==> src/rtl/pipe_hazard_ctrl_if.sv <==
// Bus between the pipeline datapath and the hazard/control unit.
// The datapath side (master) supplies decoded controls and operand data;
// the control unit (slave) returns PC, enables, valids and forwarded operands.
interface pipe_hazard_ctrl_if #(
    parameter int XLEN   = 32,
    parameter int REG_AW = 5,
    parameter int CNT_W  = 16
);
    // Datapath -> control unit
    logic [REG_AW-1:0] id_rs1;
    logic [REG_AW-1:0] id_rs2;
    logic              id_use_rs1;
    logic              id_use_rs2;
    logic [REG_AW-1:0] id_rd;
    logic              id_regwrite;
    logic              id_memread;
    logic              id_memwrite;
    logic [XLEN-1:0]   id_rs1_data;
    logic [XLEN-1:0]   id_rs2_data;
    logic [XLEN-1:0]   ex_rs1_data;
    logic [XLEN-1:0]   ex_rs2_data;
    logic [XLEN-1:0]   mem_result;
    logic [XLEN-1:0]   wb_data;
    logic              ex_br_taken;
    logic [XLEN-1:0]   ex_br_target;

    // Control unit -> datapath
    logic [XLEN-1:0]   pc;
    logic              if_id_en;
    logic              stall;
    logic              flush;
    logic              id_valid;
    logic              ex_valid;
    logic              mem_valid;
    logic              wb_valid;
    logic [XLEN-1:0]   id_op_a;
    logic [XLEN-1:0]   id_op_b;
    logic [XLEN-1:0]   ex_op_a;
    logic [XLEN-1:0]   ex_op_b;
    logic [1:0]        fwd_a_sel;
    logic [1:0]        fwd_b_sel;
    logic              mem_we;
    logic              wb_we;
    logic [CNT_W-1:0]  stall_cnt;
    logic [CNT_W-1:0]  flush_cnt;

    modport master (
        output id_rs1, id_rs2, id_use_rs1, id_use_rs2, id_rd,
               id_regwrite, id_memread, id_memwrite,
               id_rs1_data, id_rs2_data, ex_rs1_data, ex_rs2_data,
               mem_result, wb_data, ex_br_taken, ex_br_target,
        input  pc, if_id_en, stall, flush,
               id_valid, ex_valid, mem_valid, wb_valid,
               id_op_a, id_op_b, ex_op_a, ex_op_b, fwd_a_sel, fwd_b_sel,
               mem_we, wb_we, stall_cnt, flush_cnt
    );

    modport slave (
        input  id_rs1, id_rs2, id_use_rs1, id_use_rs2, id_rd,
               id_regwrite, id_memread, id_memwrite,
               id_rs1_data, id_rs2_data, ex_rs1_data, ex_rs2_data,
               mem_result, wb_data, ex_br_taken, ex_br_target,
        output pc, if_id_en, stall, flush,
               id_valid, ex_valid, mem_valid, wb_valid,
               id_op_a, id_op_b, ex_op_a, ex_op_b, fwd_a_sel, fwd_b_sel,
               mem_we, wb_we, stall_cnt, flush_cnt
    );
endinterface

==> src/rtl/pipe_hazard_ctrl.sv <==
// Pipeline control and hazard unit for a 5-stage in-order core.
// Holds the PC, per-stage valid bits and the control shadows needed to
// detect RAW/load-use hazards, selects forwarding sources, stalls/bubbles
// the front end, flushes on taken EX branches and counts stalls/flushes.
module pipe_hazard_ctrl #(
    parameter int              XLEN     = 32,
    parameter int              REG_AW   = 5,
    parameter int              FWD_EN   = 1,
    parameter logic [XLEN-1:0] RESET_PC = '0,
    parameter int              CNT_W    = 16
) (
    input logic               clk,
    input logic               rst,
    pipe_hazard_ctrl_if.slave bus
);

    logic [XLEN-1:0]   pc_reg;
    logic              started;
    logic              id_v, ex_v, mem_v, wb_v;
    logic [REG_AW-1:0] ex_rd, mem_rd, wb_rd;
    logic [REG_AW-1:0] ex_rs1, ex_rs2;
    logic              ex_use_rs1, ex_use_rs2;
    logic              ex_regwrite, ex_memread, ex_memwrite;
    logic              mem_regwrite, mem_memwrite;
    logic              wb_regwrite;
    logic [CNT_W-1:0]  stall_cnt_reg, flush_cnt_reg;

    logic              flush_c, hazard, stall_c;

    // A producer satisfies a source when it is live, writes a register,
    // targets that register and the register is not x0.
    function automatic logic src_match(input logic v, input logic rw,
                                       input logic [REG_AW-1:0] rd,
                                       input logic [REG_AW-1:0] rs,
                                       input logic use_rs);
        return use_rs & v & rw & (rd != '0) & (rd == rs);
    endfunction

    // One slice per source operand (0 = rs1/op_a, 1 = rs2/op_b).
    generate
        for (genvar gi = 0; gi < 2; gi++) begin : g_src
            logic [REG_AW-1:0] id_src, ex_src;
            logic              id_use, ex_use;
            logic [XLEN-1:0]   id_rdata, ex_rdata;
            logic              hit_ex, hit_mem, hit_wb;
            logic [1:0]        sel;
            logic [XLEN-1:0]   ex_opnd, id_opnd;

            assign id_src   = (gi == 0) ? bus.id_rs1      : bus.id_rs2;
            assign id_use   = (gi == 0) ? bus.id_use_rs1  : bus.id_use_rs2;
            assign id_rdata = (gi == 0) ? bus.id_rs1_data : bus.id_rs2_data;
            assign ex_src   = (gi == 0) ? ex_rs1          : ex_rs2;
            assign ex_use   = (gi == 0) ? ex_use_rs1      : ex_use_rs2;
            assign ex_rdata = (gi == 0) ? bus.ex_rs1_data : bus.ex_rs2_data;

            // Dependencies of the instruction in ID on older in-flight writers.
            assign hit_ex  = src_match(ex_v,  ex_regwrite,  ex_rd,  id_src, id_use);
            assign hit_mem = src_match(mem_v, mem_regwrite, mem_rd, id_src, id_use);
            assign hit_wb  = src_match(wb_v,  wb_regwrite,  wb_rd,  id_src, id_use);

            // EX operand forwarding: the youngest producer (MEM) wins over WB.
            always_comb begin
                sel     = 2'b00;
                ex_opnd = ex_rdata;
                if (FWD_EN != 0) begin
                    if (src_match(mem_v, mem_regwrite, mem_rd, ex_src, ex_use)) begin
                        sel     = 2'b10;
                        ex_opnd = bus.mem_result;
                    end else if (src_match(wb_v, wb_regwrite, wb_rd, ex_src, ex_use)) begin
                        sel     = 2'b01;
                        ex_opnd = bus.wb_data;
                    end
                end
            end

            // ID operand bypass: covers the regfile write happening this same cycle.
            always_comb begin
                id_opnd = id_rdata;
                if ((FWD_EN != 0) && hit_wb) begin
                    id_opnd = bus.wb_data;
                end
            end
        end
    endgenerate

    // With forwarding only a load feeding its immediate successor must wait;
    // without it every outstanding writer of a source blocks ID.
    assign hazard = (FWD_EN != 0)
                  ? ((g_src[0].hit_ex | g_src[1].hit_ex) & ex_memread)
                  : (g_src[0].hit_ex | g_src[1].hit_ex | g_src[0].hit_mem |
                     g_src[1].hit_mem | g_src[0].hit_wb | g_src[1].hit_wb);
    assign flush_c = ex_v & bus.ex_br_taken;
    assign stall_c = id_v & ~flush_c & hazard;

    assign bus.pc        = pc_reg;
    assign bus.if_id_en  = ~stall_c | flush_c;
    assign bus.stall     = stall_c;
    assign bus.flush     = flush_c;
    assign bus.id_valid  = id_v;
    assign bus.ex_valid  = ex_v;
    assign bus.mem_valid = mem_v;
    assign bus.wb_valid  = wb_v;
    assign bus.ex_op_a   = g_src[0].ex_opnd;
    assign bus.ex_op_b   = g_src[1].ex_opnd;
    assign bus.fwd_a_sel = g_src[0].sel;
    assign bus.fwd_b_sel = g_src[1].sel;
    assign bus.id_op_a   = g_src[0].id_opnd;
    assign bus.id_op_b   = g_src[1].id_opnd;
    assign bus.mem_we    = mem_v & mem_memwrite;
    assign bus.wb_we     = wb_v & wb_regwrite;
    assign bus.stall_cnt = stall_cnt_reg;
    assign bus.flush_cnt = flush_cnt_reg;

    // PC, stage valids, control shadows and counters; flush > stall > advance.
    // The first edge after reset release only arms the front end so the fetch
    // at RESET_PC gets a full cycle; that instruction reaches ID on edge two.
    always_ff @(posedge clk or posedge rst) begin
        if (rst) begin
            pc_reg        <= RESET_PC;
            started       <= 1'b0;
            id_v          <= 1'b0;
            ex_v          <= 1'b0;
            mem_v         <= 1'b0;
            wb_v          <= 1'b0;
            ex_rd         <= '0;
            ex_rs1        <= '0;
            ex_rs2        <= '0;
            ex_use_rs1    <= 1'b0;
            ex_use_rs2    <= 1'b0;
            ex_regwrite   <= 1'b0;
            ex_memread    <= 1'b0;
            ex_memwrite   <= 1'b0;
            mem_rd        <= '0;
            mem_regwrite  <= 1'b0;
            mem_memwrite  <= 1'b0;
            wb_rd         <= '0;
            wb_regwrite   <= 1'b0;
            stall_cnt_reg <= '0;
            flush_cnt_reg <= '0;
        end else begin
            started      <= 1'b1;
            mem_v        <= ex_v;
            mem_rd       <= ex_rd;
            mem_regwrite <= ex_regwrite;
            mem_memwrite <= ex_memwrite;
            wb_v         <= mem_v;
            wb_rd        <= mem_rd;
            wb_regwrite  <= mem_regwrite;
            if (started) begin
                if (flush_c) begin
                    pc_reg <= bus.ex_br_target;
                    id_v   <= 1'b0;
                    ex_v   <= 1'b0;
                end else if (stall_c) begin
                    ex_v   <= 1'b0;
                end else begin
                    pc_reg      <= pc_reg + XLEN'(4);
                    id_v        <= 1'b1;
                    ex_v        <= id_v;
                    ex_rd       <= bus.id_rd;
                    ex_rs1      <= bus.id_rs1;
                    ex_rs2      <= bus.id_rs2;
                    ex_use_rs1  <= bus.id_use_rs1;
                    ex_use_rs2  <= bus.id_use_rs2;
                    ex_regwrite <= bus.id_regwrite;
                    ex_memread  <= bus.id_memread;
                    ex_memwrite <= bus.id_memwrite;
                end
            end
            if (stall_c && (stall_cnt_reg != {CNT_W{1'b1}})) begin
                stall_cnt_reg <= stall_cnt_reg + CNT_W'(1);
            end
            if (flush_c && (flush_cnt_reg != {CNT_W{1'b1}})) begin
                flush_cnt_reg <= flush_cnt_reg + CNT_W'(1);
            end
        end
    end

endmodule

==> src/flat_wrapper.sv <==
// flat-port wrapper written by rule: the top's interface ports become plain ports
module pipe_hazard_ctrl_flat 
#(
    parameter int              XLEN     = 32,
    parameter int              REG_AW   = 5,
    parameter int              FWD_EN   = 1,
    parameter logic [XLEN-1:0] RESET_PC = '0,
    parameter int              CNT_W    = 16
)
  (clk, rst, bus_id_rs1, bus_id_rs2, bus_id_use_rs1, bus_id_use_rs2, bus_id_rd, bus_id_regwrite, bus_id_memread, bus_id_memwrite, bus_id_rs1_data, bus_id_rs2_data, bus_ex_rs1_data, bus_ex_rs2_data, bus_mem_result, bus_wb_data, bus_ex_br_taken, bus_ex_br_target, bus_pc, bus_if_id_en, bus_stall, bus_flush, bus_id_valid, bus_ex_valid, bus_mem_valid, bus_wb_valid, bus_id_op_a, bus_id_op_b, bus_ex_op_a, bus_ex_op_b, bus_fwd_a_sel, bus_fwd_b_sel, bus_mem_we, bus_wb_we, bus_stall_cnt, bus_flush_cnt);
  pipe_hazard_ctrl_if #(.XLEN(XLEN), .REG_AW(REG_AW), .CNT_W(CNT_W)) bus_i ();
  input logic clk;
  input logic rst;
  input wire logic [$bits(bus_i.id_rs1)-1:0] bus_id_rs1;
  input wire logic [$bits(bus_i.id_rs2)-1:0] bus_id_rs2;
  input wire logic [$bits(bus_i.id_use_rs1)-1:0] bus_id_use_rs1;
  input wire logic [$bits(bus_i.id_use_rs2)-1:0] bus_id_use_rs2;
  input wire logic [$bits(bus_i.id_rd)-1:0] bus_id_rd;
  input wire logic [$bits(bus_i.id_regwrite)-1:0] bus_id_regwrite;
  input wire logic [$bits(bus_i.id_memread)-1:0] bus_id_memread;
  input wire logic [$bits(bus_i.id_memwrite)-1:0] bus_id_memwrite;
  input wire logic [$bits(bus_i.id_rs1_data)-1:0] bus_id_rs1_data;
  input wire logic [$bits(bus_i.id_rs2_data)-1:0] bus_id_rs2_data;
  input wire logic [$bits(bus_i.ex_rs1_data)-1:0] bus_ex_rs1_data;
  input wire logic [$bits(bus_i.ex_rs2_data)-1:0] bus_ex_rs2_data;
  input wire logic [$bits(bus_i.mem_result)-1:0] bus_mem_result;
  input wire logic [$bits(bus_i.wb_data)-1:0] bus_wb_data;
  input wire logic [$bits(bus_i.ex_br_taken)-1:0] bus_ex_br_taken;
  input wire logic [$bits(bus_i.ex_br_target)-1:0] bus_ex_br_target;
  output wire logic [$bits(bus_i.pc)-1:0] bus_pc;
  output wire logic [$bits(bus_i.if_id_en)-1:0] bus_if_id_en;
  output wire logic [$bits(bus_i.stall)-1:0] bus_stall;
  output wire logic [$bits(bus_i.flush)-1:0] bus_flush;
  output wire logic [$bits(bus_i.id_valid)-1:0] bus_id_valid;
  output wire logic [$bits(bus_i.ex_valid)-1:0] bus_ex_valid;
  output wire logic [$bits(bus_i.mem_valid)-1:0] bus_mem_valid;
  output wire logic [$bits(bus_i.wb_valid)-1:0] bus_wb_valid;
  output wire logic [$bits(bus_i.id_op_a)-1:0] bus_id_op_a;
  output wire logic [$bits(bus_i.id_op_b)-1:0] bus_id_op_b;
  output wire logic [$bits(bus_i.ex_op_a)-1:0] bus_ex_op_a;
  output wire logic [$bits(bus_i.ex_op_b)-1:0] bus_ex_op_b;
  output wire logic [$bits(bus_i.fwd_a_sel)-1:0] bus_fwd_a_sel;
  output wire logic [$bits(bus_i.fwd_b_sel)-1:0] bus_fwd_b_sel;
  output wire logic [$bits(bus_i.mem_we)-1:0] bus_mem_we;
  output wire logic [$bits(bus_i.wb_we)-1:0] bus_wb_we;
  output wire logic [$bits(bus_i.stall_cnt)-1:0] bus_stall_cnt;
  output wire logic [$bits(bus_i.flush_cnt)-1:0] bus_flush_cnt;
  assign bus_i.id_rs1 = bus_id_rs1;
  assign bus_i.id_rs2 = bus_id_rs2;
  assign bus_i.id_use_rs1 = bus_id_use_rs1;
  assign bus_i.id_use_rs2 = bus_id_use_rs2;
  assign bus_i.id_rd = bus_id_rd;
  assign bus_i.id_regwrite = bus_id_regwrite;
  assign bus_i.id_memread = bus_id_memread;
  assign bus_i.id_memwrite = bus_id_memwrite;
  assign bus_i.id_rs1_data = bus_id_rs1_data;
  assign bus_i.id_rs2_data = bus_id_rs2_data;
  assign bus_i.ex_rs1_data = bus_ex_rs1_data;
  assign bus_i.ex_rs2_data = bus_ex_rs2_data;
  assign bus_i.mem_result = bus_mem_result;
  assign bus_i.wb_data = bus_wb_data;
  assign bus_i.ex_br_taken = bus_ex_br_taken;
  assign bus_i.ex_br_target = bus_ex_br_target;
  assign bus_pc = bus_i.pc;
  assign bus_if_id_en = bus_i.if_id_en;
  assign bus_stall = bus_i.stall;
  assign bus_flush = bus_i.flush;
  assign bus_id_valid = bus_i.id_valid;
  assign bus_ex_valid = bus_i.ex_valid;
  assign bus_mem_valid = bus_i.mem_valid;
  assign bus_wb_valid = bus_i.wb_valid;
  assign bus_id_op_a = bus_i.id_op_a;
  assign bus_id_op_b = bus_i.id_op_b;
  assign bus_ex_op_a = bus_i.ex_op_a;
  assign bus_ex_op_b = bus_i.ex_op_b;
  assign bus_fwd_a_sel = bus_i.fwd_a_sel;
  assign bus_fwd_b_sel = bus_i.fwd_b_sel;
  assign bus_mem_we = bus_i.mem_we;
  assign bus_wb_we = bus_i.wb_we;
  assign bus_stall_cnt = bus_i.stall_cnt;
  assign bus_flush_cnt = bus_i.flush_cnt;
  pipe_hazard_ctrl #(.XLEN(XLEN), .REG_AW(REG_AW), .FWD_EN(FWD_EN), .RESET_PC(RESET_PC), .CNT_W(CNT_W)) u_core (.clk(clk), .rst(rst), .bus(bus_i));
endmodule
==> config.mk <==
export PLATFORM = asap7
export DESIGN_NAME = pipe_hazard_ctrl_flat
export DESIGN_NICKNAME = d
export VERILOG_FILES = /design/src/rtl/pipe_hazard_ctrl_if.sv /design/src/rtl/pipe_hazard_ctrl.sv /design/src/flat_wrapper.sv
export SDC_FILE = /design/constraint.sdc
export NUM_CORES = 1
export LEC_CHECK = 0
export BUFFER_PORTS_ARGS = -buffer_cell BUFx2_ASAP7_75t_R
export CORE_UTILIZATION = 40
export CORNER = BC
export CTS_BUF_LIST = BUFx4_ASAP7_75t_R BUFx8_ASAP7_75t_R
export DETAILED_ROUTE_END_ITERATION = 16
export PLACE_DENSITY = 0.7
export SETUP_SLACK_MARGIN = 2.0
export SLEW_MARGIN = 20
export SYNTH_ARGS = -nofsm -noshare
export SYNTH_HDL_FRONTEND = slang
export SYNTH_SLANG_ARGS = --single-unit
==> constraint.sdc <==
# times in ps, capacitances in fF
create_clock -name clk -period 380 [get_ports clk]
set_clock_uncertainty 10 [all_clocks]
set_input_delay 76 -clock clk [delete_from_list [all_inputs] [get_ports clk]]
set_output_delay 76 -clock clk [all_outputs]
set_load 5 [all_outputs]
==> asap7_excerpts/config.mk <==
# Excerpt of asap7/config.mk
# The design's config.mk overrides what is set with ?=.
export DONT_USE_CELLS          = *x1p*_ASAP7* *xp*_ASAP7*
export DONT_USE_CELLS          += SDF* ICG*
export MIN_ROUTING_LAYER       ?= M2
export MIN_CLK_ROUTING_LAYER   ?= M4
export MAX_ROUTING_LAYER       ?= M7
==> asap7_excerpts/tech.lef <==
# Excerpt of asap7/lef/asap7_tech_1x_201209.lef
LAYER M2
  TYPE ROUTING ;
  DIRECTION HORIZONTAL ;
  WIDTH 0.018 ;
  PITCH 0.045 0.036 ;
END M2
LAYER M3
  TYPE ROUTING ;
  DIRECTION VERTICAL ;
  PITCH 0.036 ;
  WIDTH 0.018 ;
END M3
LAYER M4
  TYPE ROUTING ;
  DIRECTION HORIZONTAL ;
  PITCH 0.048 ;
  WIDTH 0.024 ;
END M4
LAYER M5
  TYPE ROUTING ;
  DIRECTION VERTICAL ;
  PITCH 0.048 ;
  WIDTH 0.024 ;
END M5
LAYER M6
  TYPE ROUTING ;
  DIRECTION HORIZONTAL ;
  PITCH 0.064 ;
  WIDTH 0.032 ;
END M6
LAYER M7
  TYPE ROUTING ;
  DIRECTION VERTICAL ;
  PITCH 0.064 ;
  WIDTH 0.032 ;
  TYPE ROUTING ;
  DIRECTION VERTICAL ;
END M7
# Excerpt of asap7/lef/asap7sc7p5t_28_R_1x_220121a.lef
SITE asap7sc7p5t
  CLASS CORE ;
  SIZE 0.054 BY 0.270 ;
END asap7sc7p5t
==> asap7_excerpts/setRC.tcl <==
# Excerpt of asap7/setRC.tcl
# kohm/um and fF/um, for estimates until the routed wires are extracted.
set_layer_rc -layer M2 -resistance 4.62311E-02 -capacitance 1.84542E-01
set_layer_rc -layer M3 -resistance 3.63251E-02 -capacitance 1.53955E-01
set_layer_rc -layer M4 -resistance 2.03083E-02 -capacitance 1.89434E-01
set_layer_rc -layer M5 -resistance 1.93005E-02 -capacitance 1.71593E-01
set_layer_rc -layer M6 -resistance 1.18619E-02 -capacitance 1.76146E-01
set_layer_rc -layer M7 -resistance 1.25311E-02 -capacitance 1.47030E-01
set_wire_rc -signal -resistance 3.23151E-02 -capacitance 1.73323E-01
set_wire_rc -clock -resistance 5.13971E-02 -capacitance 1.44549E-01
==> asap7_excerpts/cells.lib <==
/* Excerpt of the cell library that the flow read, with its values unchanged. It holds, for a
   selection of cell families, the type with the most instances after synthesis of the first run. It
   also covers part of the worst setup path after synthesis of the first run. Delay tables are given
   for some arcs of that path, cut to the rows and columns near its slews and loads. Where several
   tables fit an arc's edges, the slowest sets its delay; tables that set no delay on this path are
   left out. All files have the units and conditions of the first. Everything else is left out. */
/* asap7/lib/NLDM/asap7sc7p5t_AO_RVT_FF_nldm_211120.lib.gz */
library (asap7sc7p5t_AO_RVT_FF_nldm_211120) {
  delay_model : table_lookup;
  capacitive_load_unit (1,ff);
  leakage_power_unit : "1pW";
  time_unit : "1ps";
  voltage_unit : "1V";
  input_threshold_pct_fall : 50;
  input_threshold_pct_rise : 50;
  nom_temperature : 0;
  nom_voltage : 0.77;
  output_threshold_pct_fall : 50;
  output_threshold_pct_rise : 50;
  slew_lower_threshold_pct_fall : 10;
  slew_lower_threshold_pct_rise : 10;
  slew_upper_threshold_pct_fall : 90;
  slew_upper_threshold_pct_rise : 90;
  operating_conditions (PVT_0P77V_0C) {
    process : 1;
    temperature : 0;
    voltage : 0.77;
  }
  lu_table_template (delay_template_7x7_x1) {
    variable_1 : input_net_transition;
    variable_2 : total_output_net_capacitance;
  }
  cell (AO21x1_ASAP7_75t_R) {
    area : 0.08748;
    leakage_power () {
      value : 82.0151;
    }
    pin (Y) {
      direction : output;
      function : "(A1 * A2) + (B)";
      max_capacitance : 46.08;
      timing () {
        related_pin : "A2";
        timing_sense : positive_unate;
        timing_type : combinational;
        cell_fall (delay_template_7x7_x1) {
          index_1 ("5, 10, 20");
          index_2 ("1.44, 2.88, 5.76, 11.52");
          values ( \
            "15.6911, 19.4653, 26.3651, 39.7711", \
            "17.0571, 20.8193, 27.7271, 41.1169", \
            "19.6835, 23.4778, 30.3877, 43.7983" \
          );
        }
      }
      timing () {
        related_pin : "B";
        timing_sense : positive_unate;
        timing_type : combinational;
        when : "(!A1 * A2)";
        cell_fall (delay_template_7x7_x1) {
          index_1 ("5, 10");
          index_2 ("0.72, 1.44, 2.88");
          values ( \
            "14.9859, 17.1689, 20.9613", \
            "16.1007, 18.2854, 22.0666" \
          );
        }
      }
    }
    pin (A1) {
      direction : input;
      capacitance : 0.620008;
      rise_capacitance : 0.620008;
      fall_capacitance : 0.611597;
    }
    pin (A2) {
      direction : input;
      capacitance : 0.634173;
      rise_capacitance : 0.634173;
      fall_capacitance : 0.634001;
    }
    pin (B) {
      direction : input;
      capacitance : 0.634463;
      rise_capacitance : 0.626818;
      fall_capacitance : 0.634463;
    }
  }
  cell (AOI211x1_ASAP7_75t_R) {
    area : 0.17496;
    pin (Y) {
      direction : output;
      function : "(!A1 * !B * !C) + (!A2 * !B * !C)";
      max_capacitance : 46.08;
      timing () {
        related_pin : "A2";
        timing_sense : negative_unate;
        timing_type : combinational;
        cell_fall (delay_template_7x7_x1) {
          index_1 ("10, 20, 40");
          index_2 ("0.72, 1.44, 2.88");
          values ( \
            "12.9055, 16.0339, 21.8739", \
            "15.9487, 18.989, 24.9554", \
            "20.3911, 24.2984, 31.0471" \
          );
        }
      }
    }
    pin (A1) {
      direction : input;
      capacitance : 0.91577;
      rise_capacitance : 0.9071;
      fall_capacitance : 0.91577;
    }
    pin (A2) {
      direction : input;
      capacitance : 0.997;
      rise_capacitance : 0.981187;
      fall_capacitance : 0.997;
    }
    pin (B) {
      direction : input;
      capacitance : 0.975073;
      rise_capacitance : 0.958762;
      fall_capacitance : 0.975073;
    }
    pin (C) {
      direction : input;
      capacitance : 1.05968;
      rise_capacitance : 1.05968;
      fall_capacitance : 1.05803;
    }
  }
}
/* asap7/lib/NLDM/asap7sc7p5t_INVBUF_RVT_FF_nldm_220122.lib.gz */
library (asap7sc7p5t_INVBUF_RVT_FF_nldm_211120) {
  lu_table_template (delay_template_7x7_x1) {
    variable_1 : input_net_transition;
    variable_2 : total_output_net_capacitance;
  }
  cell (BUFx2_ASAP7_75t_R) {
    area : 0.0729;
    leakage_power () {
      value : 86.9786;
    }
    pin (Y) {
      direction : output;
      function : "A";
      max_capacitance : 92.16;
      timing () {
        related_pin : "A";
        timing_sense : positive_unate;
        timing_type : combinational;
        cell_fall (delay_template_7x7_x1) {
          index_1 ("5, 10, 20, 40, 80");
          index_2 ("5.76, 11.52, 23.04");
          values ( \
            "19.421, 26.363, 39.8217", \
            "21.0313, 27.9712, 41.4448", \
            "24.1683, 31.066, 44.5322", \
            "29.1814, 36.1697, 49.6531", \
            "36.0939, 43.2757, 56.7233" \
          );
        }
      }
    }
    pin (A) {
      direction : input;
      capacitance : 0.577042;
      rise_capacitance : 0.577042;
      fall_capacitance : 0.576706;
    }
  }
  cell (INVx1_ASAP7_75t_R) {
    area : 0.04374;
    leakage_power () {
      value : 32.6162;
    }
    pin (Y) {
      direction : output;
      function : "!A";
      max_capacitance : 46.08;
    }
    pin (A) {
      direction : input;
      capacitance : 0.683716;
      rise_capacitance : 0.683678;
      fall_capacitance : 0.683716;
    }
  }
}
/* asap7/lib/NLDM/asap7sc7p5t_SIMPLE_RVT_FF_nldm_211120.lib.gz */
library (asap7sc7p5t_SIMPLE_RVT_FF_nldm_250407) {
  lu_table_template (delay_template_7x7) {
    variable_1 : input_net_transition;
    variable_2 : total_output_net_capacitance;
  }
  cell (AND2x2_ASAP7_75t_R) {
    area : 0.08748;
    cell_leakage_power : 91.3895;
    leakage_power () {
      value : 91.3895;
    }
    pin (Y) {
      direction : output;
      function : "(A * B)";
      max_capacitance : 92.16;
      timing () {
        related_pin : "B";
        timing_sense : positive_unate;
        timing_type : combinational;
        cell_fall (delay_template_7x7) {
          index_1 ("10, 20, 40");
          index_2 ("1.44, 2.88, 5.76");
          values ( \
            "15.5715, 17.8149, 21.6388", \
            "18.7696, 20.9977, 24.8384", \
            "23.5796, 25.9486, 29.8863" \
          );
        }
      }
    }
    pin (A) {
      direction : input;
      capacitance : 0.565527;
      rise_capacitance : 0.565527;
      fall_capacitance : 0.554236;
    }
    pin (B) {
      direction : input;
      capacitance : 0.577011;
      rise_capacitance : 0.576139;
      fall_capacitance : 0.577011;
    }
  }
  cell (AND3x1_ASAP7_75t_R) {
    area : 0.08748;
    pin (Y) {
      direction : output;
      function : "(A * B * C)";
      max_capacitance : 46.08;
      timing () {
        related_pin : "A";
        timing_sense : positive_unate;
        timing_type : combinational;
        cell_fall (delay_template_7x7) {
          index_1 ("10, 20, 40, 80");
          index_2 ("2.88, 5.76");
          values ( \
            "17.2888, 24.019", \
            "19.8274, 26.5819", \
            "23.245, 30.0465", \
            "27.8221, 34.6348" \
          );
        }
      }
    }
    pin (A) {
      direction : input;
      capacitance : 0.653322;
      rise_capacitance : 0.652422;
      fall_capacitance : 0.653322;
    }
    pin (B) {
      direction : input;
      capacitance : 0.612447;
      rise_capacitance : 0.612447;
      fall_capacitance : 0.601276;
    }
    pin (C) {
      direction : input;
      capacitance : 0.645417;
      rise_capacitance : 0.645417;
      fall_capacitance : 0.633478;
    }
  }
}
/* asap7/lib/NLDM/asap7sc7p5t_SEQ_RVT_FF_nldm_220123.lib */
library (asap7sc7p5t_SEQ_RVT_FF_nldm_220123) {
  lu_table_template (delay_template_7x7) {
    variable_1 : input_net_transition;
    variable_2 : total_output_net_capacitance;
  }
  cell (DFFASRHQNx1_ASAP7_75t_R) {
    area : 0.37908;
    leakage_power () {
      value : 190.671;
    }
    pin (QN) {
      direction : output;
      function : "IQN";
      max_capacitance : 46.08;
      timing () {
        related_pin : "CLK";
        timing_sense : non_unate;
        timing_type : rising_edge;
        cell_rise (delay_template_7x7) {
          index_1 ("5, 10, 20");
          index_2 ("1.44, 2.88, 5.76");
          values ( \
            "40.4758, 46.3054, 55.9834", \
            "42.001, 47.8334, 57.5094", \
            "44.7092, 50.5411, 60.2201" \
          );
        }
      }
    }
    pin (CLK) {
      direction : input;
      capacitance : 0.503152;
      rise_capacitance : 0.503152;
      fall_capacitance : 0.502958;
    }
    pin (D) {
      direction : input;
      capacitance : 0.623429;
      rise_capacitance : 0.623429;
      fall_capacitance : 0.620511;
    }
    pin (RESETN) {
      direction : input;
      capacitance : 0.802909;
      rise_capacitance : 0.802909;
      fall_capacitance : 0.800303;
    }
    pin (SETN) {
      direction : input;
      capacitance : 1.16446;
      rise_capacitance : 1.16211;
      fall_capacitance : 1.16446;
    }
    ff (IQN,IQNN) {
      clear : "!SETN";
      clocked_on : "CLK";
      next_state : "!D";
      preset : "!RESETN";
    }
  }
}
* Word-level counts from Yosys, hierarchy flattened
Cells that the tools add are included.
** Word-level totals
- Bits in registers :: 102
- Input port bits :: 247
- Output and inout bits :: 205
- Logic and storage cells :: 100
** Operators by class
- Add/sub/neg operators :: 3
- Equality and inequality tests :: 11
- Muxes and demuxes :: 16
- Bitwise operators :: 42
- Reduce and logical (&&, ||, !) cells :: 7
** Operator list (number)
- 2-to-1 mux 32 bit :: 8
- == test 5 bit :: 8
- AND 1 bit :: 38
- adder 16 x 1 -> 16 bit (second input constant) :: 2
- adder 32 x 3 -> 32 bit (second input constant) :: 1
- != test 16 bit (second input constant) :: 2
- nonzero test 5 bit :: 3
- 2-to-1 mux 1 bit :: 6
- 2-to-1 mux 2 bit :: 2
- AND reduction 3 bit :: 1
- logical AND 1 bit :: 2
- != test 2 x 1 -> 1 bit (second input constant) :: 1
- NOT 1 bit :: 2
- bitwise OR 1 bit :: 2
- AND reduction 2 bit :: 1

* Depth between registers and ports, before layout
Gate-level depths: netlist of the first run.
- Word-level depth :: 9
- Mapped depth :: 9
- Depth with buffers taken out :: 7

* Worst setup path after synthesis of the first run
OpenSTA, ideal clock, no wires.
- Path type :: register -> output
- From :: reg u_core.wb_rd[2]
- To :: out bus_ex_op_b[10]
- Arrival :: 224.9 ps
- Required time :: 294.0 ps
- Path slack :: 69.1 ps
- Cell stages (with the launch flop) :: 9
- Buffers on the path :: 2
- Path through :: DFFASRHQNx1 -> AND4x1 -> AOI211x1 -> BUFx2 -> AND3x1 -> BUFx2 -> AND2x2 -> AO21x1 -> AO21x1
** Between the ends
- Word-level cells in the longest chain between the ends :: 5
- Elaborated cells between the ends (all ways) :: 6
- Those cells by class :: 1 x eq/ne; 2 x mux; 2 x bitwise; 1 x reduce/logical
** RTL lines
- from (decl) :: RTL line pipe_hazard_ctrl.sv:20 : logic [REG_AW-1:0] ex_rd, mem_rd, wb_rd;
- from (signal assigned) :: RTL line pipe_hazard_ctrl.sv:147 : wb_rd <= mem_rd;
- nonzero test 5 bit :: RTL line pipe_hazard_ctrl.sv:36 : return use_rs & v & rw & (rd != '0) & (rd == rs);
- AND 1 bit :: RTL line pipe_hazard_ctrl.sv:36
- AND 1 bit * :: RTL line pipe_hazard_ctrl.sv:36
- 2-to-1 mux 32 bit * :: RTL line pipe_hazard_ctrl.sv:69 : end else if (src_match(wb_v, wb_regwrite, wb_rd, ex_src, ex_use)) begin
- 2-to-1 mux 32 bit * :: RTL line pipe_hazard_ctrl.sv:66 : if (src_match(mem_v, mem_regwrite, mem_rd, ex_src, ex_use)) begin
- to (decl) :: RTL line flat_wrapper.sv:41 : output wire logic [$bits(bus_i.ex_op_b)-1:0] bus_ex_op_b;
Every way passes the cells marked *; elsewhere a longest branch is shown, timed or not.

* Worst setup path after layout of the first run
- From :: reg u_core.wb_rd[2]
- To :: out bus_ex_op_b[3]
Same word-level chain as after synthesis.

* The excerpt's cells in the synthesized netlist of the first run
** Cells by type
- AO21x1 :: number 228, area 19.945 um2
- AND2x2 :: number 169, area 14.784 um2
- DFFASRHQNx1 :: number 102, area 38.666 um2
- INVx1 :: number 92, area 4.024 um2
- BUFx2 :: number 65, area 4.738 um2
- AND3x1 :: number 45, area 3.937 um2
- AOI211x1 :: number 1, area 0.175 um2
- types not in the excerpt (25) :: number 310, area 35.721 um2
- total :: number 1012, area 121.991 um2

* Worst setup path after synthesis of the first run, arc by arc
OpenSTA, ideal clock, no wires.
** Start of the path
- Path type :: register -> output
- Launch clock arrival :: 0.0 ps
** Arc by arc
- DFFASRHQNx1 :: arc CLK to QN, edge in and out rise to rise, slew at the input 0.0 ps, load 4.65 fF, cell delay 50.7 ps
- AND4x1 :: arc A to Y, edge in and out rise to rise, slew at the input 37.5 ps, load 0.98 fF, cell delay 27.2 ps
- AOI211x1 :: arc A2 to Y, edge in and out rise to fall, slew at the input 12.5 ps, load 1.23 fF, cell delay 15.9 ps
- BUFx2 :: arc A to Y, edge in and out fall to fall, slew at the input 22.4 ps, load 8.95 fF, cell delay 28.6 ps
- AND3x1 :: arc A to Y, edge in and out fall to fall, slew at the input 25.1 ps, load 3.46 fF, cell delay 22.1 ps
- BUFx2 :: arc A to Y, edge in and out fall to fall, slew at the input 19.2 ps, load 5.77 fF, cell delay 23.9 ps
- AND2x2 :: arc B to Y, edge in and out fall to fall, slew at the input 17.4 ps, load 0.63 fF, cell delay 16.7 ps
- AO21x1 :: arc B to Y, edge in and out fall to fall, slew at the input 5.4 ps, load 0.63 fF, cell delay 14.8 ps
- AO21x1 :: arc A2 to Y, edge in and out fall to fall, slew at the input 7.0 ps, load 5.00 fF, cell delay 25.1 ps
** At the end point
- Arrival :: 224.9 ps
- Required time :: 294.0 ps
- Path slack :: 69.1 ps

==> results.ini, run 1 <==
[worst_setup_path]
crit_type=reg -> out
ff2ff_setup_slack_ps=94
crit_slowest_cell=DFFASRHQNx1
max_stage_delay_ps=46
worstPathMaxFanout=33
end_kind=output port
r2r_end=u_core.bus.flush_cnt[11]
required_ps=294
cp_cell_sequence=BUFx3 > XNOR2x2 > AND4x1 > AND3x1 > BUFx10 > AND2x2 > AO21x1 > AO21x1 > BUFx3
r2r_cells=7
start_kind=flip-flop
timing.rr.start=u_core.bus.ex_valid
crit_arrival_ps=288

[detailed_routing]
drc=0
route.m3.wl_um=1946
vias=12050
routed_wl_um=4208
m4_length_um=610
first_iter_violations=246
firstDrtPassIters=4
m2_length_um=1394
avgRoutedWirePerCell_um=2.502
vias_per_cell=7.165
drtAntennaViolNets=0

[global_route]
grt_usage_pct=12.94
grt_use_m3_pct=25.39
first_global_vias=11010
grt_max_degree=66
grt_overflow_total=0
grt_use_m4_pct=6.158
use_m2_pct=27.19
grt_pass1_wl_um=6207
grt.busiest_layer=M2

[power]
intPower_mw=0.8939
power.share.switching_pct=43.61
ir_drop_uv=2633
power_frac_clock_pct=14.2
comb_power_share_pct=51.8
switching_power_mw=0.6915
p_seq_share_pct=34.0
p_per_area_nw_per_um2=9562
p_leak_nw=95.57

[timing]
finalSetupViolations=0
worst_pin_slew_ps=112.8
hold_violations=0
setup_tns_ps=0
rsz0062_at_grt=yes
fin_crit_sh_pct=98.50
max_clock_freq_mhz=2672
drv_slew=0
maxSlewHeadroom_pct=64.76
period_needed_ps=374.3

[floorplan]
die_area_um2=378.8
die_h_um=19.46
rows=64
dieWidth_um=19.46
ios=452
fp.coreArea_um2=300.5
start_util_pct=40.60

[logic_synthesis]
ys_seq_area_share_pct=31.70
synth_top_area_share_pct=31.70
synth_commonest_cells=AO21x1 (228), AND2x2 (169), DFFASRHQNx1 (102)
yosysTopAreaCell=DFFASRHQNx1
syn_inst=1012
avgSynthCellArea_um2=0.1205
synth_area_um2=122.0
yosysMostFrequentCell=AO21x1
ys_async_sr_fraction_pct=100.0
ys_warn_count=1
yosysUniqueCellTypes=32
ys.flop_type=DFFASRHQNx1
synth.top_cells.by_area=DFFASRHQNx1 (32%), AO21x1 (16%), AND2x2 (12%)
synth_seq_cells=102

[cts]
clk_latency_ps=54
cts_tree=built
root_buffer=BUFx4
clockBufferDepth=2
clock_sinks=102
htreeDepth=3
clkTransAtPathRegs_ps=23
numCtsBuffers=9

[layout]
syn_to_final_growth_pct=35.93
largest_reg_flops=32
antenna_cells=0
drive_gt1_share_pct=51.29
num-nets-final=1796
fin_util_pct=55.19
fill_cells=1739
final_cells=1682

[outcome]
status=complete, no violations

[min_path]
hp-start=u_core.mem_regwrite
hold_end=u_core.wb_regwrite
hold_depth=1
hold_path_class=reg -> reg

[placed_design]
place_inst=1652
io_buffers=451
hpwlAfterDp_um=3324
routabilityCongestion=0.6256

[run]
drv_cap=0

==> layout by cell type, fill, tap and decap left out, drive strengths merged <==
cell type,n
AND2,169
AND3,45
AND4,13
AND5,1
AO21,228
AO211,1
AO22,2
AO32,19
AOI21,10
AOI211,1
AOI22,5
BUF,500
CKINVDC,3
DFFASRHQN,102
INV,99
NAND2,30
NAND3,5
NOR2,25
OA21,43
OA211,4
OAI21,17
OAI22,6
OR2,5
OR3,19
OR4,27
OR5,12
TIEHI,103
XNOR2,37
XOR2,23
==> worst max-delay path, delay by kind of cell, from the launching register on <==
kind | cells | cell delay, ps
buffers and inverters | 3 | 59
XOR/XNOR | 1 | 22
flip-flops | 1 | 46
AND/OR/NAND/NOR | 3 | 70
AO/OA/AOI/OAI | 2 | 27
==> per-stage QoR <==
step	area (um^2)	power, mW	hold slack [ps]	setup slack, ps
4_1_cts	163.5	1.569	21.93	2.176
2_1_floorplan	126.5	1.111	22.13	69.08
5_1_grt	165.8	1.632	20.17	-0.7974
6_report	165.8	1.586	20.46	5.706
3_5_place_dp	160.7	1.346	25.31	34.46
3_3_place_gp	160.7	1.341	25.03	33.50
==> power groups by stage <==
stage | sequential (mW) | clock [mW] | combinational [mW]
2_1_floorplan | 0.539 | 0 | 0.571
3_3_place_gp | 0.551 | 0 | 0.790
3_5_place_dp | 0.552 | 0 | 0.794
4_1_cts | 0.540 | 0.226 | 0.803
5_1_grt | 0.546 | 0.237 | 0.848
6_report | 0.539 | 0.225 | 0.821
==> worst max-delay path by stage <==
stage	endpoint	cells after the start	start
after floorplan	bus_ex_op_b[10]	8	u_core.wb_rd[2]
after global placement	bus_id_op_a[16]	8	bus_id_rs1[0]
after detailed placement	bus_id_op_a[30]	9	bus_id_rs1[0]
after CTS	bus_ex_op_b[12]	9	u_core.wb_rd[0]
after global routing	bus_ex_op_b[12]	9	u_core.wb_rd[3]
final	bus_ex_op_b[3]	9	u_core.wb_rd[2]
==> layer usage <==
| layer | up-vias | part of all wire (%) |
|---|---|---|
| M1 | 4426 | - |
| M2 | 6262 | 33 |
| M3 | 1107 | 46 |
| M4 | 255 | 14 |
| M5 | 2 | 6.0 |
| M6 | 0 | 0.048 |
| M7 | - | 0 |
==> cells by family (layout without fill, tap and decap cells) <==
| family | count (synthesis) | after routing | share of synthesized area [%] |
|---|---|---|---|
| xor+xnor | 60 | 60 | 7.900 |
| compound gates | 336 | 336 | 26.59 |
| simple gates | 351 | 351 | 26.26 |
| buf+inv | 162 | 602 | 7.518 |
| flops | 102 | 102 | 31.70 |
| other cells | 1 | 103 | 0.03586 |
==> area by class of cell <==
cell class	count	area [um^2]	area share (%)
Clock buffer	9	0.9185	0.5539
Tie cell	103	4.505	2.717
Tap cell	128	3.732	2.251
Inverter	95	4.272	2.576
Timing Repair Buffer	491	37.70	22.74
Sequential cell	102	38.67	23.32
Clock inverter	7	1.283	0.7738
Multi-Input combinational cell	747	74.74	45.07
==> repair_timing <==
item,in CTS,in global routing
setup endpoints to repair,128,110
setup buffers,3,10
pin swaps,1,3
gates resized for setup,7,44
gates cloned,0,1
hold buffers,0,0
hold endpoints to repair,0,0
Note: power is estimated with default switching activity, not from simulation.
==> inputs of run 2 (changes only) <==
--- a/config.mk
+++ b/config.mk
@@ -6,11 +6,10 @@
 export NUM_CORES = 1
 export LEC_CHECK = 0
 export BUFFER_PORTS_ARGS = -buffer_cell BUFx2_ASAP7_75t_R
-export CORE_UTILIZATION = 40
+export CORE_UTILIZATION = 35
 export CORNER = BC
 export CTS_BUF_LIST = BUFx4_ASAP7_75t_R BUFx8_ASAP7_75t_R
 export DETAILED_ROUTE_END_ITERATION = 16
-export PLACE_DENSITY = 0.7
 export SETUP_SLACK_MARGIN = 2.0
 export SLEW_MARGIN = 20
 export SYNTH_ARGS = -nofsm -noshare
==> results.ini, run 2 (synthesis results as in run 1) <==
[detailed_routing]
avgRoutedWirePerCell_um=2.537
vias=11930
route.m3.wl_um=1934
drtAntennaViolNets=0
m4_length_um=567
routed_wl_um=4272
drc=0
vias_per_cell=7.084
m2_length_um=1559
firstDrtPassIters=4
first_iter_violations=228

[layout]
syn_to_final_growth_pct=35.42
layout.area.seq_um2=38.67
num-nets-final=1790
layout_common_cells=BUFx2 (430), AO21x1 (228), AND2x2 (167)
multi_input_area_um2=74.78
fin_util_pct=48.30
final_common_cell=BUFx2
drive_gt1_share_pct=51.16
largest_reg_flops=32
fill_cells=1988
antenna_cells=0

[worst_setup_path]
path_buf_inv=3
max_stage_delay_ps=46
cp_cell_sequence=BUFx3 > XOR2x2 > AND4x2 > AND3x1 > BUFx6f > AND2x2 > AO21x1 > BUFx2
required_ps=294
crit_type=reg -> out
path_delay_family=simple AND/OR/NAND/NOR gates
crit_arrival_ps=288
start_kind=flip-flop
worstPathMaxFanout=32
end_kind=output port
crit_slowest_cell=DFFASRHQNx1

[power]
power_frac_clock_pct=14.4
comb_power_share_pct=51.3
p_per_area_nw_per_um2=9579
p_seq_share_pct=34.3
intPower_mw=0.8964
power.share.switching_pct=43.35
ir_drop_uv=2492
switching_power_mw=0.6859
p_leak_nw=95.29

[cts]
clock_sinks=102
numCtsBuffers=9
clkTransAtPathRegs_ps=22
htreeDepth=3
clk_latency_ps=52
root_buffer=BUFx4
clockBufferDepth=2
postCtsHoldBufs=0
cts_tree=built

[global_route]
grt_overflow_total=0
grt_use_m4_pct=5.130
first_global_vias=10730
grt.busiest_layer=M2
use_m2_pct=25.24
grt_pass1_wl_um=6223
grt_use_m3_pct=22.52
grt_usage_pct=11.52
grt_max_degree=39

[floorplan]
rows=68
start_util_pct=35.66
ios=452
fp.coreArea_um2=342.0
dieWidth_um=20.67
die_h_um=20.67
die_area_um2=427.2

[timing]
layout_setup_ws_ps=6.262
drv_slew=0
maxSlewHeadroom_pct=57.92
worst_pin_slew_ps=134.7
fin_crit_sh_pct=98.35
hold_violations=0
max_clock_freq_mhz=2676
period_needed_ps=373.7
rsz0062_at_grt=yes
setup_tns_ps=0
finalSetupViolations=0

[run]
drv_cap=0

[placed_design]
hpwlAfterDp_um=3379
routabilityCongestion=0.6086
place_ws_ps=40.96
io_buffers=451

[outcome]
status=complete, no violations

[min_path]
hold_path_class=reg -> reg

## run 2: changes by cell type in the layout (fill, tap and decap cells not counted), sizes merged
cell,before,now
AND3,45,46
BUF,500,494
CKINVDC,3,1
INV,99,100
## run 2: timing repair
item                       4_1_cts  5_1_grt
pin swaps                        0        5
resized for setup                9       44
setup endpoints to repair       83      106
setup buffers                    2        6
cloned                           0        2
## run 2: cell type report
type / count / share of cell area [%]
Multi-Input combinational cell: 748 / 45.27
Sequential cell: 102 / 23.40
Timing Repair Buffer: 484 / 22.50
Tie cell: 103 / 2.727
Inverter: 95 / 2.586
Tap cell: 136 / 2.400
Clock buffer: 10 / 0.6619
Clock inverter: 6 / 0.4501
## run 2: power by group through the flow
stage | registers (mW) | clock network (mW) | logic [mW]
3_3_place_gp | 0.554 | 0 | 0.792
3_5_place_dp | 0.553 | 0 | 0.794
4_1_cts | 0.542 | 0.232 | 0.799
5_1_grt | 0.550 | 0.244 | 0.840
2_1_floorplan | 0.539 | 0 | 0.571
6_report | 0.543 | 0.228 | 0.811
## run 2: per-stage QoR
| step | power [mW] | area [um^2] | instances | hold WS (ps) |
|---|---|---|---|---|
| global placement | 1.346 | 160.9 | 1658 | 22.96 |
| floorplan | 1.111 | 126.5 | 1114 | 22.13 |
| CTS | 1.574 | 163.2 | 1676 | 22.32 |
| finish | 1.582 | 165.2 | 1684 | 22.44 |
| detailed placement | 1.347 | 160.9 | 1658 | 22.91 |
| global route | 1.634 | 165.2 | 1684 | 20.08 |
## run 2: worst paths after layout
| kind | from | to | slack, ps | cells after the start |
|---|---|---|---|---|
| max | u_core.wb_rd[3] | bus_id_op_b[5] | 6 | 8 |
| min | u_core.mem_regwrite | u_core.wb_regwrite | 22 | 1 |
| max reg2reg | u_core.bus.stall_cnt[1] | u_core.bus.stall_cnt[11] | 95 | 6 |
| min reg2reg | u_core.mem_regwrite | u_core.wb_regwrite | 22 | 1 |
| max in group asynchronous | rst | u_core.ex_rs2[4] | 238 | 3 |
| min in group asynchronous | rst | u_core.bus.flush_cnt[4] | 35 | 2 |
## run 2: per-layer routing
metal / part of all wire (%) / vias to the layer above
M1: - / 4415
M2: 36 / 6338
M3: 45 / 953
M4: 13 / 223
M5: 4.9 / 0
M6: 0 / 0
M7: 0 / -
==> inputs of run 3 (changes only) <==
--- a/config.mk
+++ b/config.mk
@@ -6,10 +6,12 @@
 export NUM_CORES = 1
 export LEC_CHECK = 0
 export BUFFER_PORTS_ARGS = -buffer_cell BUFx2_ASAP7_75t_R
+export CORE_ASPECT_RATIO = 1.75
 export CORE_UTILIZATION = 35
 export CORNER = BC
 export CTS_BUF_LIST = BUFx4_ASAP7_75t_R BUFx8_ASAP7_75t_R
 export DETAILED_ROUTE_END_ITERATION = 16
+export PLACE_DENSITY = 0.67
 export SETUP_SLACK_MARGIN = 2.0
 export SLEW_MARGIN = 20
 export SYNTH_ARGS = -nofsm -noshare
==> results.ini, run 3 (synthesis results as in run 1) <==
[power]
power.share.switching_pct=42.21
ir_drop_uv=3712
power_frac_clock_pct=17.2
p_seq_share_pct=33.7
comb_power_share_pct=49.1
switching_power_mw=0.6866
p_leak_nw=93.19
intPower_mw=0.9399
p_per_area_nw_per_um2=9864

[timing]
maxSlewHeadroom_pct=54.39
worst_pin_slew_ps=145.9
setup_tns_ps=0
period_needed_ps=369.7
max_clock_freq_mhz=2705
finalSetupViolations=0
hold_violations=0
rsz0062_at_grt=no
fin_crit_sh_pct=97.30
drv_slew=0

[floorplan]
fp.coreArea_um2=345.0
rows=91
ios=452
die_area_um2=430.1
die_h_um=26.70
start_util_pct=35.36
dieWidth_um=16.11

[layout]
layout_common_cells=BUFx2 (451), AO21x1 (228), AND2x2 (169)
num-nets-final=1786
syn_to_final_growth_pct=35.19
antenna_cells=0
final_common_cell=BUFx2
largest_reg_flops=32
fin_util_pct=47.81
fill_cells=1923
drive_gt1_share_pct=50.65

[worst_setup_path]
crit_type=reg -> out
required_ps=294
crit_arrival_ps=284
worstPathMaxFanout=31
r2r_cells=6
end_kind=output port
start_kind=flip-flop

[cts]
numCtsBuffers=9
clk_latency_ps=44
htreeDepth=3
cts_tree=built
clockBufferDepth=2
clkTransAtPathRegs_ps=15
clock_sinks=102
root_buffer=BUFx8

[detailed_routing]
avgRoutedWirePerCell_um=2.438
drtAntennaViolNets=0
first_iter_violations=203
drc=0
vias_per_cell=6.778
firstDrtPassIters=4
routed_wl_um=4208
vias=11700

[run]
drv_cap=0

[placed_design]
io_buffers=451
routabilityCongestion=0.5910
hpwlAfterDp_um=3424

[outcome]
status=complete, no violations

[global_route]
grt_pass1_wl_um=6190
grt_overflow_total=0
grt_usage_pct=11.37
grt_max_degree=46
first_global_vias=10750

[min_path]
hold_depth=1
hold_path_class=reg -> reg

[run 3: final cells by class]
class / count / area [um^2] / area share [%]
tap: 182 / 5.307 / 3.218
inverter: 95 / 4.243 / 2.573
clock inverter: 6 / 0.5395 / 0.3271
multi-input combinational: 747 / 74.11 / 44.94
sequential: 102 / 38.67 / 23.45
timing repair buffer: 481 / 35.79 / 21.70
clock buffer: 10 / 1.750 / 1.061
tie: 103 / 4.505 / 2.732
[run 3: worst max-delay path, stage by stage, from the launching register on]
cell and delay (ps):
DFFASRHQNx1 55, AND4x1 28, AOI211x1 23, BUFx3 26, AND3x1 17, BUFx6f 19
AND2x2 24, AO21x1 15, BUFx2 19
[run 3: final timing paths]
kind,from,endpoint,slack [ps]
worst max-delay path,u_core.wb_rd[2],bus_id_op_b[27],10
worst min-delay path,u_core.mem_regwrite,u_core.wb_regwrite,25
worst max register to register,u_core.bus.stall_cnt[1],u_core.bus.stall_cnt[11],96
worst min register to register,u_core.mem_regwrite,u_core.wb_regwrite,25
max in group asynchronous,rst,u_core.bus.pc[16],234
min in group asynchronous,rst,u_core.bus.pc[0],49
[run 3: per-layer routing]
layer / vias to the layer above / GRT usage, % / part of all wire (%) / wire length, um
M5: 6 / 3.257 / 4.6 / 192
M6: 0 / 0 / 0.095 / 4
M2: 6180 / 23.34 / 33 / 1387
M3: 930 / 22.68 / 46 / 1953
M7: - / 0 / 0 / 0
M1: 4406 / - / - / -
M4: 176 / 6.511 / 16 / 670
[run 3: power groups by stage]
stage,logic [mW],registers (mW),clock network (mW)
floorplan,0.571,0.539,0
global placement,0.787,0.556,0
detailed placement,0.789,0.558,0
CTS,0.794,0.549,0.283
global route,0.826,0.555,0.296
finish,0.799,0.548,0.280
[run 3: repair_timing]
action / 4_1_cts / 5_1_grt
hold buffers: 0 / 0
setup buffers: 2 / 6
pin swaps: 0 / 0
setup endpoints to repair: 1 / 64
gates resized for setup: 0 / 6
[run 3: metrics by stage]
| stage | hold WS, ps | std cells | power (mW) | instance area, um^2 | setup slack (ps) |
|---|---|---|---|---|---|
| global route | 25.28 | 1726 | 1.677 | 164.9 | 2.415 |
| global placement | 24.58 | 1702 | 1.343 | 161.8 | 47.05 |
| detailed placement | 24.72 | 1702 | 1.347 | 161.8 | 45.30 |
| floorplan | 22.13 | 1114 | 1.111 | 126.5 | 69.08 |
| finish | 25.31 | 1726 | 1.627 | 164.9 | 10.25 |
| CTS | 24.66 | 1720 | 1.626 | 164.3 | 6.246 |
